--- src/rtl/next_addr_ctrl.sv ---
// Next-address sequencer control for a bit-slice microprogram sequencer: decodes
// the 16 next-address ops and tracks loop counter and slice stack depth. Optional: NAC_STACK_GUARD_EN.
module next_addr_ctrl (
    input  logic        CP,
    input  logic        RST,
    input  logic        CE,
    input  logic [3:0]  I,
    input  logic        TEST,
    input  logic [11:0] CNT_D,
    output logic [1:0]  S,
    output logic        FE_N,
    output logic        PUP,
    output logic        ZERO_N,
    output logic        PL_N,
    output logic        MAP_N,
    output logic        VECT_N,
    output logic        CNT_Z,
    output logic [2:0]  DEPTH,
    output logic        OVF,
    output logic        UNF
);

    localparam int unsigned CNT_W   = 12;
    localparam int unsigned DEPTH_W = 3;
    localparam logic [DEPTH_W-1:0] DEPTH_MAX = DEPTH_W'(4);

    typedef enum logic [3:0] {
        OP_JZ   = 4'h0, OP_CJS  = 4'h1, OP_JMAP = 4'h2, OP_CJP  = 4'h3,
        OP_PUSH = 4'h4, OP_JSRP = 4'h5, OP_CJV  = 4'h6, OP_JRP  = 4'h7,
        OP_RFCT = 4'h8, OP_RPCT = 4'h9, OP_CRTN = 4'hA, OP_CJPP = 4'hB,
        OP_LDCT = 4'hC, OP_LOOP = 4'hD, OP_CONT = 4'hE, OP_TWB  = 4'hF
    } op_e;

    typedef enum logic [1:0] {
        SRC_UPC = 2'b00,
        SRC_R   = 2'b01,
        SRC_STK = 2'b10,
        SRC_D   = 2'b11
    } src_e;

    logic [CNT_W-1:0]   count_q, count_d;
    logic [DEPTH_W-1:0] depth_q, depth_d;
    logic               ovf_q, ovf_d;
    logic               unf_q, unf_d;

    src_e src;
    logic push, pop, zero_n, map_sel, vect_sel, cnt_load, cnt_dec;
    logic cnt_nz, ovf_hit, unf_hit, stk_blk;

    assign cnt_nz = (count_q != '0);

    // Instruction decode: source select, stack op and counter action
    always_comb begin
        src      = SRC_UPC;
        push     = 1'b0;
        pop      = 1'b0;
        zero_n   = 1'b1;
        map_sel  = 1'b0;
        vect_sel = 1'b0;
        cnt_load = 1'b0;
        cnt_dec  = 1'b0;
        case (op_e'(I))
            OP_JZ:   zero_n = 1'b0;
            OP_CJS:  begin push = TEST; src = TEST ? SRC_D : SRC_UPC; end
            OP_JMAP: begin src = SRC_D; map_sel = 1'b1; end
            OP_CJP:  src = TEST ? SRC_D : SRC_UPC;
            OP_PUSH: begin push = 1'b1; cnt_load = TEST; end
            OP_JSRP: begin push = 1'b1; src = TEST ? SRC_D : SRC_R; end
            OP_CJV:  begin src = TEST ? SRC_D : SRC_UPC; vect_sel = TEST; end
            OP_JRP:  src = TEST ? SRC_D : SRC_R;
            OP_RFCT: begin
                src     = cnt_nz ? SRC_STK : SRC_UPC;
                cnt_dec = cnt_nz;
                pop     = !cnt_nz;
            end
            OP_RPCT: begin
                src     = cnt_nz ? SRC_D : SRC_UPC;
                cnt_dec = cnt_nz;
            end
            OP_CRTN: begin src = TEST ? SRC_STK : SRC_UPC; pop = TEST; end
            OP_CJPP: begin src = TEST ? SRC_D : SRC_UPC; pop = TEST; end
            OP_LDCT: cnt_load = 1'b1;
            OP_LOOP: begin src = TEST ? SRC_UPC : SRC_STK; pop = TEST; end
            OP_CONT: src = SRC_UPC;
            OP_TWB: begin
                if (TEST) begin
                    pop = 1'b1;
                end else if (cnt_nz) begin
                    src     = SRC_STK;
                    cnt_dec = 1'b1;
                end else begin
                    src = SRC_D;
                    pop = 1'b1;
                end
            end
        endcase
    end

    assign ovf_hit = push && (depth_q == DEPTH_MAX);
    assign unf_hit = pop && (depth_q == '0);

`ifdef NAC_STACK_GUARD_EN
    assign stk_blk = ovf_hit || unf_hit;
`else
    assign stk_blk = 1'b0;
`endif

    // Slice controls are combinational so the slices see them in the same cycle
    assign S      = src;
    assign PUP    = push;
    assign ZERO_N = zero_n;
    assign FE_N   = !((push || pop) && CE && !RST && !stk_blk);
    assign PL_N   = !((src == SRC_D) && !map_sel && !vect_sel);
    assign MAP_N  = !((src == SRC_D) && map_sel);
    assign VECT_N = !((src == SRC_D) && vect_sel);

    // Counter and stack-depth next state; out-of-range stack ops only set flags
    always_comb begin
        count_d = count_q;
        depth_d = depth_q;
        ovf_d   = ovf_q || ovf_hit;
        unf_d   = unf_q || unf_hit;
        if (cnt_load) begin
            count_d = CNT_D;
        end else if (cnt_dec && cnt_nz) begin
            count_d = count_q - CNT_W'(1);
        end
        if (push && !ovf_hit) begin
            depth_d = depth_q + DEPTH_W'(1);
        end else if (pop && !unf_hit) begin
            depth_d = depth_q - DEPTH_W'(1);
        end
    end

    always_ff @(posedge CP) begin
        if (RST) begin
            count_q <= '0;
            depth_q <= '0;
            ovf_q   <= 1'b0;
            unf_q   <= 1'b0;
        end else if (CE) begin
            count_q <= count_d;
            depth_q <= depth_d;
            ovf_q   <= ovf_d;
            unf_q   <= unf_d;
        end
    end

    assign CNT_Z = (count_q == '0);
    assign DEPTH = depth_q;
    assign OVF   = ovf_q;
    assign UNF   = unf_q;

endmodule
--- config.mk ---
export PLATFORM = asap7
export DESIGN_NAME = next_addr_ctrl
export DESIGN_NICKNAME = d
export VERILOG_FILES = /design/src/rtl/next_addr_ctrl.sv
export SDC_FILE = /design/constraint.sdc
export NUM_CORES = 1
export LEC_CHECK = 0
export ABC_AREA = 0
export BUFFER_PORTS_ARGS = -buffer_cell BUFx3_ASAP7_75t_R
export CAP_MARGIN = 20
export CORE_ASPECT_RATIO = 1.1
export CORE_MARGIN = 1.2
export CORE_UTILIZATION = 35
export CORNER = BC
export DETAILED_ROUTE_END_ITERATION = 6
export GPL_TIMING_DRIVEN = 0
export HOLD_SLACK_MARGIN = 12.0
export PLACE_DENSITY_LB_ADDON = 0.3
export SETUP_SLACK_MARGIN = 40.0
export SLEW_MARGIN = 20
export SYNTH_ARGS = -nofsm -noshare
export SYNTH_HDL_FRONTEND = slang
export SYNTH_SLANG_ARGS = --single-unit
--- constraint.sdc ---
# times in ps, capacitances in fF
create_clock -name CP -period 300 [get_ports CP]
set_input_delay 60 -clock CP [delete_from_list [all_inputs] [get_ports CP]]
set_output_delay 60 -clock CP [all_outputs]
set_load 5 [all_outputs]
--- asap7_excerpts/config.mk ---
# Excerpt of asap7/config.mk
# A value set with ?= is a default, which the design's own settings replace.
export DONT_USE_CELLS          = *x1p*_ASAP7* *xp*_ASAP7*
export DONT_USE_CELLS          += SDF* ICG*
export IO_PLACER_H             ?= M4
export IO_PLACER_V             ?= M5
export MIN_ROUTING_LAYER       ?= M2
export MIN_CLK_ROUTING_LAYER   ?= M4
export MAX_ROUTING_LAYER       ?= M7
--- asap7_excerpts/tech.lef ---
# Excerpt of asap7/lef/asap7_tech_1x_201209.lef
LAYER M1
  TYPE ROUTING ;
  DIRECTION VERTICAL ;
  PITCH 0.036 ;
  WIDTH 0.018 ;
END M1
LAYER M2
  TYPE ROUTING ;
  DIRECTION HORIZONTAL ;
  WIDTH 0.018 ;
  PITCH 0.045 0.036 ;
END M2
LAYER M3
  TYPE ROUTING ;
  DIRECTION VERTICAL ;
  PITCH 0.036 ;
  WIDTH 0.018 ;
END M3
LAYER M4
  TYPE ROUTING ;
  DIRECTION HORIZONTAL ;
  PITCH 0.048 ;
  WIDTH 0.024 ;
END M4
LAYER M5
  TYPE ROUTING ;
  DIRECTION VERTICAL ;
  PITCH 0.048 ;
  WIDTH 0.024 ;
END M5
LAYER M6
  TYPE ROUTING ;
  DIRECTION HORIZONTAL ;
  PITCH 0.064 ;
  WIDTH 0.032 ;
END M6
LAYER M7
  TYPE ROUTING ;
  DIRECTION VERTICAL ;
  PITCH 0.064 ;
  WIDTH 0.032 ;
  TYPE ROUTING ;
  DIRECTION VERTICAL ;
END M7
# Excerpt of asap7/lef/asap7sc7p5t_28_R_1x_220121a.lef
SITE asap7sc7p5t
  CLASS CORE ;
  SIZE 0.054 BY 0.270 ;
END asap7sc7p5t
--- asap7_excerpts/setRC.tcl ---
# Excerpt of asap7/setRC.tcl
# Resistance in kohm and capacitance in fF, per um of wire. Final timing uses extracted values instead.
set_layer_rc -layer M2 -resistance 4.62311E-02 -capacitance 1.84542E-01
set_layer_rc -layer M3 -resistance 3.63251E-02 -capacitance 1.53955E-01
set_layer_rc -layer M4 -resistance 2.03083E-02 -capacitance 1.89434E-01
set_layer_rc -layer M5 -resistance 1.93005E-02 -capacitance 1.71593E-01
set_layer_rc -layer M6 -resistance 1.18619E-02 -capacitance 1.76146E-01
set_layer_rc -layer M7 -resistance 1.25311E-02 -capacitance 1.47030E-01
set_wire_rc -signal -resistance 3.23151E-02 -capacitance 1.73323E-01
set_wire_rc -clock -resistance 5.13971E-02 -capacitance 1.44549E-01
--- asap7_excerpts/cells.lib ---
/* Parts of the Liberty data used for synthesis and timing (excerpt, values as in the source). It
   holds, for a selection of cell families, the type with the most instances after synthesis of the
   first run. It also covers part of the worst setup path after layout of the first run. Some of
   that path's arcs have their delay table, with only the index points near the path's slews and
   loads. Where several tables fit an arc's edges, the slowest sets its delay; tables that set no
   delay on this path are left out. Further tables are examples, with their first few index points
   only. Units and nominal conditions, the same in each file, are given once. Other cells,
   attributes and tables are omitted. */
/* asap7/lib/NLDM/asap7sc7p5t_AO_RVT_FF_nldm_211120.lib.gz */
library (asap7sc7p5t_AO_RVT_FF_nldm_211120) {
  delay_model : table_lookup;
  capacitive_load_unit (1,ff);
  leakage_power_unit : "1pW";
  time_unit : "1ps";
  voltage_unit : "1V";
  input_threshold_pct_fall : 50;
  input_threshold_pct_rise : 50;
  nom_temperature : 0;
  nom_voltage : 0.77;
  output_threshold_pct_fall : 50;
  output_threshold_pct_rise : 50;
  slew_lower_threshold_pct_fall : 10;
  slew_lower_threshold_pct_rise : 10;
  slew_upper_threshold_pct_fall : 90;
  slew_upper_threshold_pct_rise : 90;
  operating_conditions (PVT_0P77V_0C) {
    process : 1;
    temperature : 0;
    voltage : 0.77;
  }
  lu_table_template (delay_template_7x7_x1) {
    variable_1 : input_net_transition;
    variable_2 : total_output_net_capacitance;
  }
  cell (AO221x1_ASAP7_75t_R) {
    area : 0.1458;
    pin (Y) {
      direction : output;
      function : "(A1 * A2) + (B1 * B2) + (C)";
      timing () {
        related_pin : "A2";
        timing_sense : positive_unate;
        timing_type : combinational;
        when : "(A1 * B1 * !B2 * !C)";
        cell_fall (delay_template_7x7_x1) {
          index_1 ("10, 20");
          index_2 ("0.72, 1.44");
          values ( \
            "22.137, 24.7101", \
            "23.9489, 26.5192" \
          );
        }
      }
    }
    pin (A1) {
      direction : input;
      capacitance : 0.524398;
    }
    pin (A2) {
      direction : input;
      capacitance : 0.490212;
    }
    pin (B1) {
      direction : input;
      capacitance : 0.570435;
    }
    pin (B2) {
      direction : input;
      capacitance : 0.537586;
    }
    pin (C) {
      direction : input;
      capacitance : 0.534412;
    }
  }
}
/* asap7/lib/NLDM/asap7sc7p5t_INVBUF_RVT_FF_nldm_220122.lib.gz */
library (asap7sc7p5t_INVBUF_RVT_FF_nldm_211120) {
  lu_table_template (delay_template_7x7_x1) {
    variable_1 : input_net_transition;
    variable_2 : total_output_net_capacitance;
  }
  cell (BUFx3_ASAP7_75t_R) {
    area : 0.08748;
    pin (Y) {
      direction : output;
      function : "A";
      timing () {
        related_pin : "A";
        timing_sense : positive_unate;
        timing_type : combinational;
        cell_fall (delay_template_7x7_x1) {
          index_1 ("5, 10");
          index_2 ("2.88, 5.76");
          values ( \
            "13.7857, 16.5021", \
            "15.4008, 18.1104" \
          );
        }
      }
    }
    pin (A) {
      direction : input;
      capacitance : 0.693513;
    }
  }
}
/* asap7/lib/NLDM/asap7sc7p5t_OA_RVT_FF_nldm_211120.lib.gz */
library (asap7sc7p5t_OA_RVT_FF_nldm_211120) {
  lu_table_template (delay_template_7x7_x1) {
    variable_1 : input_net_transition;
    variable_2 : total_output_net_capacitance;
  }
  cell (OAI21x1_ASAP7_75t_R) {
    area : 0.11664;
    pin (Y) {
      direction : output;
      function : "(!A1 * !A2) + (!B)";
      timing () {
        related_pin : "A1";
        timing_sense : negative_unate;
        timing_type : combinational;
        cell_fall (delay_template_7x7_x1) {
          index_1 ("5, 10");
          index_2 ("0.72, 1.44");
          values ( \
            "5.76011, 7.29546", \
            "6.50992, 8.20331" \
          );
        }
      }
    }
    pin (A1) {
      direction : input;
      capacitance : 1.23921;
    }
    pin (A2) {
      direction : input;
      capacitance : 1.07892;
    }
    pin (B) {
      direction : input;
      capacitance : 1.37889;
    }
  }
}
/* asap7/lib/NLDM/asap7sc7p5t_SIMPLE_RVT_FF_nldm_211120.lib.gz */
library (asap7sc7p5t_SIMPLE_RVT_FF_nldm_250407) {
  lu_table_template (delay_template_7x7) {
    variable_1 : input_net_transition;
    variable_2 : total_output_net_capacitance;
  }
  cell (AND2x2_ASAP7_75t_R) {
    area : 0.08748;
    cell_leakage_power : 91.3895;
    leakage_power () {
      value : 91.3895;
    }
    pin (Y) {
      direction : output;
      function : "(A * B)";
    }
    pin (A) {
      direction : input;
      capacitance : 0.565527;
    }
    pin (B) {
      direction : input;
      capacitance : 0.577011;
    }
  }
  cell (AND3x1_ASAP7_75t_R) {
    area : 0.08748;
    pin (Y) {
      direction : output;
      function : "(A * B * C)";
      timing () {
        related_pin : "C";
        timing_sense : positive_unate;
        timing_type : combinational;
        cell_rise (delay_template_7x7) {
          index_1 ("10, 20");
          index_2 ("0.72, 1.44, 2.88");
          values ( \
            "17.804, 20.4043, 24.8589", \
            "19.0026, 21.6116, 26.0782" \
          );
        }
      }
    }
    pin (A) {
      direction : input;
      capacitance : 0.653322;
    }
    pin (B) {
      direction : input;
      capacitance : 0.612447;
    }
    pin (C) {
      direction : input;
      capacitance : 0.645417;
    }
  }
  cell (NAND3x2_ASAP7_75t_R) {
    area : 0.2916;
    pin (Y) {
      direction : output;
      function : "(!A) + (!B) + (!C)";
      timing () {
        related_pin : "A";
        timing_sense : negative_unate;
        timing_type : combinational;
        cell_rise (delay_template_7x7) {
          index_1 ("5, 10");
          index_2 ("1.44, 2.88");
          values ( \
            "7.392, 9.57676", \
            "8.98486, 11.1313" \
          );
        }
      }
    }
    pin (A) {
      direction : input;
      capacitance : 2.8911;
    }
    pin (B) {
      direction : input;
      capacitance : 2.82094;
    }
    pin (C) {
      direction : input;
      capacitance : 2.6173;
    }
  }
  cell (NOR2x1_ASAP7_75t_R) {
    area : 0.08748;
    cell_leakage_power : 45.8729;
    leakage_power () {
      value : 45.8729;
    }
    pin (Y) {
      direction : output;
      function : "(!A * !B)";
    }
    pin (A) {
      direction : input;
      capacitance : 1.08944;
    }
    pin (B) {
      direction : input;
      capacitance : 1.10419;
    }
  }
}
/* asap7/lib/NLDM/asap7sc7p5t_SEQ_RVT_FF_nldm_220123.lib */
library (asap7sc7p5t_SEQ_RVT_FF_nldm_220123) {
  lu_table_template (delay_template_7x7) {
    variable_1 : input_net_transition;
    variable_2 : total_output_net_capacitance;
  }
  power_lut_template (passive_power_template_7x1) {
    variable_1 : input_transition_time;
  }
  cell (DFFHQNx1_ASAP7_75t_R) {
    area : 0.2916;
    leakage_power () {
      value : 150.698;
    }
    pin (QN) {
      direction : output;
      function : "IQN";
      timing () {
        related_pin : "CLK";
        timing_sense : non_unate;
        timing_type : rising_edge;
        cell_rise (delay_template_7x7) {
          index_1 ("10, 20, 40");
          index_2 ("0.72, 1.44");
          values ( \
            "35.3278, 38.6193", \
            "37.8917, 41.225", \
            "41.5975, 44.9369" \
          );
        }
      }
    }
    pin (CLK) {
      direction : input;
      capacitance : 0.52201;
      internal_power () {
        when : "(!D * !QN)";
        fall_power (passive_power_template_7x1) {
          index_1 ("5, 10");
          values ( \
            "0.729938, 0.724046" \
          );
        }
      }
    }
    pin (D) {
      direction : input;
      capacitance : 0.62135;
    }
    ff (IQN,IQNN) {
      clocked_on : "CLK";
      next_state : "!D";
    }
  }
}
# Word level (Yosys, flattened, before mapping)
# Index checks and enable logic that the tools add are counted.
# Widths: inputs -> output; s select.
# totals
wordCells	84
reg_bits	17
output_inout_bits	14
# classes
n_eq_ne	16
mux	24
add_sub_neg	3
reduce_logical	37
# ops
op	n
$eq 4x4->1 const B	7
$mux 12	2
$eq 4x3->1 const B	4
$pmux 2 s8	1
$mux 2	7
$logic_not 12->1	1
$reduce_bool 12->1	1
$sub 12x1->12 const B	1
$logic_and 1x1->1	11
$logic_not 1->1	10
$eq 4x2->1 const B	2
$mux 1	8
$mux 3	2
$pmux 1 s2	3
$reduce_or 2->1	3
$eq 4x1->1 const B	1
$logic_not 4->1	1
$reduce_and 2->1	2
$reduce_bool 2->1	2
$reduce_or 4->1	1
$add 3x1->3 const B	1
$eq 3x3->1 const B	1
$logic_not 3->1	1
$logic_or 1x1->1	3
4 further kinds	4

# Depth between registers and ports, before layout
# Gate-level depths: netlist of the first run.
# depth
word_depth	9
ltp_mapped	8

# Worst setup path after synthesis of the first run
# No wires, ideal clock.
# synth_timing
kind	register -> output
start	reg count_q[0]
end	out PL_N
t_arrival_ps	203.7
setup_slack_ps	36.3
path_stages_with_launch	8
n_path_buf	2
cell_sequence	DFFHQNx1 BUFx6f AND5x2 AND3x1 BUFx6f NOR2x1 OR3x1 NAND3x1
# synth_between
elab_cells_between_ends	10
cone_classes	eq/ne: 1; mux: 5; reduce/logical: 4
# synth_lines
item	line	rtl
start, declared	41	logic [CNT_W-1:0] count_q, count_d;
start signal, assigned	142	count_q <= count_d;
$reduce_bool 12->1 (*)	50	assign cnt_nz = (count_q != '0);
$mux 2 (on tied branches)	72, 77	
$pmux 2 s8 (*)	62	case (op_e'(I))
named net S[1]	10	output logic [1:0] S,
$eq 2x2->1 (*)	113	assign PL_N = !((src == SRC_D) && !map_sel && !vect_sel);
$logic_and 1x1->1 (*) (2 in series)	113	
$logic_not 1->1 (*)	113	
end, declared	14	output logic PL_N,
# Mark *: on every way through the listed nets, which the timed path passes. The rest lies on a longest branch.

# Final worst setup path of the first run
# layout_timing
start	reg count_q[0]
end	out PL_N
# layout_between
elab_chain_len	8
elab_cells_between_ends	10
cone_classes	eq/ne: 1; mux: 5; reduce/logical: 4
# layout_rtl
item	line	rtl
$reduce_bool 12->1 (*)	50	
$mux 1	88	end else if (cnt_nz) begin
$mux 2	86	if (TEST) begin
$pmux 2 s8 (*)	62	
$eq 2x2->1 (*)	113	
$logic_and 1x1->1 (*) (2 in series)	113	
$logic_not 1->1 (*)	113	
# Every way passes the cells marked *; elsewhere a longest branch is shown, timed or not.

# Cells and area after synthesis of the first run, for the excerpt's cell types
# synth_cell_usage
cell_type	n	area_um2
NOR2x1	19	1.662
DFFHQNx1	17	4.957
AND2x2	15	1.312
AND3x1	12	1.050
OAI21x1	5	0.583
BUFx3	5	0.437
AO221x1	1	0.146
other types (24)	111	11.839
total	185	21.987

# Cell delays on the worst setup path of the routed design of the first run
# Loads are pin plus wire capacitance. Wire resistance can move a delay away from a plain table lookup.
# layout_launch
kind	register -> output
launch_clock_arrival_ps	33.1
# layout_arcs
cell_type	arc	edge_in_out	wire_delay_in_ps	in_slew_ps	fanout	output_load_fF	cell_delay_ps	t_out_ps
DFFHQNx1	CLK to QN	rise to rise	0.0	22.3	1	1.35	41.2	74.4
BUFx6f	A to Y	rise to rise	0.0	16.6	5	4.57	15.2	89.6
AND5x2	A to Y	rise to rise	0.8	8.9	3	2.86	25.2	115.6
AND3x1	C to Y	rise to rise	0.6	16.6	1	1.37	20.9	137.1
BUFx6f	A to Y	rise to rise	0.1	13.1	4	3.97	14.1	151.3
OAI21x1	A1 to Y	rise to fall	0.3	7.6	1	0.55	5.8	157.3
AO221x1	A2 to Y	fall to fall	0.0	11.3	1	0.88	22.9	180.3
BUFx3	A to Y	fall to fall	0.1	9.5	2	3.78	16.0	196.3
NAND3x2	A to Y	fall to rise	0.3	9.9	1	1.42	8.9	205.5
BUFx6f	A to Y	rise to rise	0.1	15.8	1	5.29	15.4	221.1
# layout_path_end
t_arrival_ps	221.6
required_ps	240.0
setup_slack_ps	18.4

==> metrics.md, run 1 <==
| Metric | Value |
|---|---|
| Status | `complete, no violations` |
| Core Region | `roughly 61 µm²` |
| Worst Setup End Kind | `output pin` |
| Maximum vdd drop | `between 0.002 and 0.003 V` |
| Tmin final | `between 200 and 300 ps` |
| Die span in x | `around 10 µm` |
| Fin Clk Skew | `approximately 2.4 ps` |
| Achievable frequency | `around 3600 MHz` |
| CP Class | `reg2out` |
| RR Startpoint | `count_q[0]` |
| Fillers | `~330` |
| Row cnt | `30` |
| Final net count | `248` |
| Clock power share | `14.3%` |
| Final hold slack | `37.3 ps` |
| Area Overhead vs Synth | `25.7%` |
| Cell Area, Synth | `approximately 22 µm²` |
| Final setup fails | `0` |
| Grt total ovfl | `0` |
| Root Buffer | `BUFx2` |
| M3 WL | `240 µm` |
| Die area | `107 µm²` |
| Worst Hold Launch | `OVF` |
| First-pass GRT wire length | `approximately 800 µm` |
| Combinational share of power | `a little under three fifths` |
| Antenna diodes | `0` |
| Critical-path top delay cell | `DFFHQNx1` |
| Post-synth cell types | `31` |
| Clock Latency Late Sink | `roughly 34 ps` |
| Primary FF master, synth | `DFFHQNx1` |
| Compound-Gate Fraction of Synth Area | `34.7%` |
| Period utilization | `between 90 and 100%` |
| Clock tree buffer depth | `2` |
| Hold Crit Class | `reg2reg` |
| GRT Overall Usage | `under 10%` |
| Internal Pwr Total | `202 µW` |
| Yosys warns | `1` |
| Slew Viols, Final | `0` |
| Design area | `approximately 28 µm²` |
| Crit-path max FO | `5` |
| Power Density | `around 12000 nW/µm²` |
| Total power | `between 300 and 400 µW` |
| Tightest Pin Transition | `about 50 ps` |
| Synth Area per Inst | `roughly 0.12 µm²` |
| M4 WL | `33 µm` |
| Post-synthesis xor/xnor area fraction | `0%` |
| Top-count cell post-synth | `NOR2x1` |
| Synth async-reset ratio | `0%` |
| DIE HEIGHT | `around 11 µm` |
| Top cell type's share of synthesized area | `a little under a quarter` |
| Initial core utilization | `between 30% and 40%` |
| Top cells by area, synth | `DFFHQNx1 23%, NOR2x1 7.6%, OAI22x1 7.3%, AND2x2 6.0%, AO32x1 5.8%` |
| Hold EP | `OVF` |
| CTS buffer count | `3` |
| DP HPWL | `365 µm` |
| CTS Hold Buffers Added | `0` |
| Syn Inst Count | `185` |
| Number of max-cap violations | `0` |
| Non-Filler Instances | `between 200 and 300` |
| Simple-gate area share of the yosys netlist | `32.8%` |
| Max transition margin | `84.4%` |
| Antenna Nets Post-Route | `0` |
| Per-cell routed wire length | `1.69 µm` |
| R2R Setup Slk | `~84 ps` |
| Setup TNS | `0 ps` |
| Largest family of logic cells by synthesized area | `compound AO/OA/AOI/OAI gates` |
| DRT Wirelength | `484 µm` |
| CTS tree | `done` |
| Psw | `123 µW` |
| Seq cells post-synth | `17` |
| Register Area | `between 4 and 5 µm²` |
| DP Area | `about 27 µm²` |
| Via density | `around 6.4` |
| Share of layout cells above drive strength 1 | `41.4%` |
| Dpl cells | `between 200 and 300` |
| I/O Buffers | `32` |
| CP most frequent cell | `BUFx6f` |
| Worst r2r path cells | `9` |
| Routability congestion estimate | `between 0.5 and 0.6` |
| Post-synth top cells | `19 x NOR2x1, 17 x DFFHQNx1, 15 x AND2x2, 15 x INVx1, 12 x AND3x1` |
| Wire length on M2 | `191 µm` |
| Hold Path Depth | `1` |
| CP arrival | `~220 ps` |
| Largest area contributor in the netlist | `DFFHQNx1` |
| Drt drc | `0` |
| R2r endpoint | `count_q[8]` |
| Sequential area share after synthesis | `a little under a quarter` |
| Req. time, crit path | `240 ps` |
| Fraction of the mapped netlist area in adder cells | `0%` |
| Ports | `34` |
| Sink Count | `17` |
| Vias in the first global route | `between 1.5k and 2k` |
| Drt pass-1 iters | `4` |
| Part of the power in registers | `30.6%` |
| Final hold vios | `0` |
| Multi-input gate area in the final layout | `15.0 µm²` |
| Largest net degree at the start of global routing | `11` |
| Pleak | `0.0189 µW` |
| Switch share | `37.8%` |
| Critical path launch point type | `flip-flop` |
| Starting DRC count in detailed routing | `27` |
| Critical path cell sequence | `BUFx6f, AND5x2, AND3x1, BUFx6f, OAI21x1, AO221x1, BUFx3, NAND3x2, BUFx6f` |
| Via Count | `1851` |
| Critical path's largest stage delay | `roughly 41 ps` |
| Clock transition at path regs | `about 22 ps` |
| Post-Syn Nets | `205` |
| H-tree depth | `1` |
| RSZ-0062 raised after global routing | `yes` |
==> cell usage in the layout, fill, tap and decap left out, drive strengths merged <==
| master | count |
|---|---|
| OA211 | 6 |
| OAI22 | 11 |
| AND5 | 2 |
| AND3 | 12 |
| INV | 15 |
| AND2 | 15 |
| AND4 | 4 |
| OR5 | 1 |
| OR3 | 7 |
| NAND3 | 1 |
| AO32 | 11 |
| OAI21 | 5 |
| OA21 | 7 |
| OA22 | 1 |
| AOI221 | 3 |
| AO221 | 2 |
| NOR2 | 19 |
| NOR3 | 2 |
| OR4 | 4 |
| AO22 | 5 |
| AO21 | 9 |
| AOI21 | 2 |
| NAND2 | 7 |
| DFFHQN | 17 |
| BUF | 59 |
==> metal layers <==
| layer | part of all wire (%) | vias to the layer above | track usage [%] |
|---|---|---|---|
| M5 | 3.7 | 0 | 1.73 |
| M1 | - | 768 | - |
| M7 | 0 | - | 0 |
| M3 | 50 | 84 | 11.3 |
| M6 | 0 | 0 | 0 |
| M4 | 6.8 | 22 | 1.87 |
| M2 | 39 | 977 | 12.4 |
==> area by class of cell <==
cell class	instances	share of cell area [%]
multi-input combinational	136	54.2
sequential	17	17.9
timing repair buffer	38	12.5
tap	60	6.33
buffer	17	5.59
inverter	15	2.37
clock buffer	4	1.06
==> worst max path at each step <==
stage	cells after the start	end	startpoint	slack, ps
final	9	PL_N	count_q[0]	18
after global routing	9	PL_N	count_q[0]	11
after CTS	8	PL_N	count_q[1]	15
after detailed placement	8	PL_N	I[1]	30
after global placement	8	PL_N	I[1]	30
after floorplan	8	PL_N	count_q[0]	43
==> logic make-up (layout without fill, tap and decap cells) <==
logic type | after synthesis | count (layout)
AND/OR/NAND/NOR | 74 | 74
AO/OA/AOI/OAI | 62 | 62
buffers and inverters | 32 | 74
flip-flops | 17 | 17
==> registers in the layout (all words and copies together), names as in the netlist <==
register  count
count_q      12
DEPTH         3
OVF           1
UNF           1
==> power by group through the flow <==
stage / Sequential, µW / Combinational (µW) / Clock (µW)
final: 99.4 / 179 / 46.6
after global routing: 99.9 / 187 / 49.2
after CTS: 99.6 / 175 / 47.1
after detailed placement: 103 / 167 / 0
after global placement: 103 / 166 / 0
after floorplan: 103 / 138 / 0
==> per-stage QoR <==
step | setup slack [ps] | util [%]
2_1_floorplan | 43.0 | -
3_3_place_gp | 29.6 | 43.9
3_5_place_dp | 30.0 | 43.9
4_1_cts | 15.2 | 44.8
5_1_grt | 11.5 | 45.4
6_report | 18.4 | 45.4
==> critical path: cells and delay by family (launching register included) <==
family | cells | cell delay [ps]
AND/OR/NAND/NOR | 3 | 55
buffers and inverters | 4 | 61
AO/OA/AOI/OAI | 2 | 29
flip-flops | 1 | 41
==> repair_timing <==
item / 4_1_cts / 5_1_grt
hold endpoints to repair: 0 / 0
gates resized for setup: 3 / 2
endpoints found under the setup margin: 4 / 4
setup buffers: 2 / 4
pin swaps: 2 / 1
Power figures use the tool's default switching activity.
==> inputs of run 2 (changes only) <==
--- a/config.mk
+++ b/config.mk
@@ -16,6 +16,7 @@
 export GPL_TIMING_DRIVEN = 0
 export HOLD_SLACK_MARGIN = 12.0
 export PLACE_DENSITY_LB_ADDON = 0.3
+export RECOVER_POWER = 25
 export SETUP_SLACK_MARGIN = 40.0
 export SLEW_MARGIN = 20
 export SYNTH_ARGS = -nofsm -noshare
==> metrics.md, run 2 (synthesis results as in run 1) <==
| Metric | Value |
|---|---|
| Status | `complete, no violations (unchanged)` |
| Combinational share of power | `55.1% (about the same)` |
| CP arrival | `222 ps (about the same)` |
| Worst r2r path cells | `9 (unchanged)` |
| Via Count | `1888 (was 1851)` |
| Switch share | `37.9% (was 37.8%)` |
| Worst Setup End Kind | `output pin (unchanged)` |
| CP most frequent cell | `BUFx6f (unchanged)` |
| Number of flip-flops in the largest register | `12 (unchanged)` |
| Ports | `34 (unchanged)` |
| Tightest Pin Transition | `49.8 ps (was 50.0 ps)` |
| Req. time, crit path | `240 ps (about the same)` |
| CP Class | `reg2out (unchanged)` |
| DIE HEIGHT | `10.7 µm (unchanged)` |
| Part of the power in registers | `30.6% (about the same)` |
| Pleak | `0.0187 µW (was 0.0189 µW)` |
| Critical Path Stages | `9 (unchanged)` |
| GRT Overall Usage | `5.65% (unchanged)` |
| R2R Setup Slk | `84 ps (about the same)` |
| Worst Setup EP | `PL_N (unchanged)` |
| Period utilization | `94.0% (was 93.9%)` |
| Most frequent cells in the layout | `36 x BUFx3, 19 x NOR2x1, 18 x BUFx2, 17 x DFFHQNx1 (was 42 x BUFx3, 19 x NOR2x1, 17 x DFFHQNx1, 15 x INVx1, 15 x AND2x2)` |
| Slew Viols, Final | `0 (unchanged)` |
| Clock transition at path regs | `23 ps (was 22 ps)` |
| CTS tree | `done (unchanged)` |
| First-pass GRT wire length | `787 µm (unchanged)` |
| Top delay family on crit path | `buffers and inverters (unchanged)` |
| Most common cell after layout, fill and taps aside | `BUFx3 (unchanged)` |
| DP HPWL | `365 µm (unchanged)` |
| Core Region | `60.8 µm² (unchanged)` |
| Psw | `123 µW (about the same)` |
| Critical path's largest stage delay | `41 ps (about the same)` |
| Critical path cell sequence | `BUFx6f, AND5x2, AND3x1, BUFx6f, OAI21x1, AO221x1, BUFx3, NAND3x2, BUFx6f (unchanged)` |
| Starting DRC count in detailed routing | `26 (was 27)` |
| Final setup fails | `0 (unchanged)` |
| Row cnt | `30 (unchanged)` |
| Critical-path top delay cell | `DFFHQNx1 (unchanged)` |
| Fin Clk Skew | `2.20 ps (was 2.37 ps)` |
| Vias in the first global route | `1800 (unchanged)` |
| Hold Crit Class | `reg2reg (unchanged)` |
| Drt drc | `0 (unchanged)` |
| Worst Path Buf+Inv | `4 (unchanged)` |
| Share of layout cells above drive strength 1 | `41.4% (unchanged)` |
| Setup TNS | `0 ps (unchanged)` |
| Internal Pwr Total | `202 µW (about the same)` |
| Maximum vdd drop | `0.00255 V (was 0.00257 V)` |
| Drt pass-1 iters | `4 (unchanged)` |
| CTS buffer count | `3 (unchanged)` |
| Number of max-cap violations | `0 (unchanged)` |
| Power Density | `11800 nW/µm² (about the same)` |
| Per-cell routed wire length | `1.70 µm (was 1.69 µm)` |
| Antenna Nets Post-Route | `0 (unchanged)` |
| Crit-path max FO | `5 (unchanged)` |
| Critical path launch point type | `flip-flop (unchanged)` |
| R2r endpoint | `count_q[8] (unchanged)` |
| Reg with most FFs | `count_q (unchanged)` |
| Antenna diodes | `0 (unchanged)` |
| RR Startpoint | `count_q[0] (unchanged)` |
| Sink Count | `17 (unchanged)` |
| Grt total ovfl | `0 (unchanged)` |
| Clock Latency Late Sink | `34 ps (about the same)` |
| Max transition margin | `84.4% (about the same)` |
| Area Overhead vs Synth | `25.3% (was 25.7%)` |
| Tmin final | `282 ps (about the same)` |
| H-tree depth | `1 (unchanged)` |
| Final hold vios | `0 (unchanged)` |
| Routability congestion estimate | `0.539 (unchanged)` |
| Root Buffer | `BUFx2 (unchanged)` |
| Via density | `6.58 (was 6.45)` |
| Final net count | `248 (unchanged)` |
| Achievable frequency | `3550 MHz (about the same)` |
| Clock tree buffer depth | `2 (unchanged)` |
| Initial core utilization | `36.2% (unchanged)` |
| I/O Buffers | `32 (unchanged)` |
| Setup WS post-layout | `17.9 ps (was 18.4 ps)` |
| RSZ-0062 raised after global routing | `yes (unchanged)` |
| Die span in x | `9.96 µm (unchanged)` |
| DRT Wirelength | `487 µm (was 484 µm)` |
| Start point of the critical path | `count_q[0] (unchanged)` |
| Post-placement worst setup slack | `30.0 ps (unchanged)` |
| Largest net degree at the start of global routing | `11 (unchanged)` |
| Clock power share | `14.3% (about the same)` |
| Die area | `107 µm² (unchanged)` |
## run 2: final cells by class
type,count,area [µm²]
fillers,336,33.3
multi-input cells,136,15.0
flip-flops and latches,17,4.96
repair buffers,38,3.37
well taps,60,1.75
plain buffers,17,1.53
inverters,15,0.656
clock buffers,4,0.292
## run 2: per-layer routing
layer / vias up / global-route usage (%) / wire length (µm)
M1: 768 / - / -
M2: 1009 / 12.4 / 194
M3: 89 / 11.3 / 242
M4: 22 / 1.87 / 31
M5: 0 / 1.73 / 18
M6: 0 / 0 / 0
M7: - / 0 / 0
## run 2: per-stage QoR
stage / area [µm²] / hold WS (ps) / power, µW / instances / util (%)
6_report: 27.5 / 37.3 / 325 / 287 / 45.3
5_1_grt: 27.5 / 40.2 / 335 / 287 / 45.3
4_1_cts: 27.2 / 37.8 / 322 / 283 / 44.8
3_5_place_dp: 26.7 / 37.2 / 270 / 277 / 43.9
3_3_place_gp: 26.7 / 37.0 / 270 / 277 / 43.9
2_1_floorplan: 22.1 / 35.3 / 241 / 185 / -
## run 2: worst min-delay path by stage
stage          startpoint   to  slack [ps]  cells after the start
2_1_floorplan         OVF  OVF          35                      1
3_3_place_gp          OVF  OVF          37                      1
3_5_place_dp          OVF  OVF          37                      1
4_1_cts               OVF  OVF          38                      1
5_1_grt               OVF  OVF          40                      1
6_report              OVF  OVF          37                      1
## run 2: what timing repair did
item                                    CTS  global route
endpoints found under the setup margin    4             4
pin swaps                                 2             1
setup buffers                             2             4
gates resized for setup                   3             2
hold buffers                              0             0
## run 2: power groups by stage
stage / combinational (µW) / clock (µW) / sequential (µW)
final: 179 / 46.6 / 99.4
after global routing: 186 / 49.2 / 99.9
after detailed placement: 167 / 0 / 103
after CTS: 175 / 47.1 / 99.6
after floorplan: 138 / 0 / 103
after global placement: 166 / 0 / 103
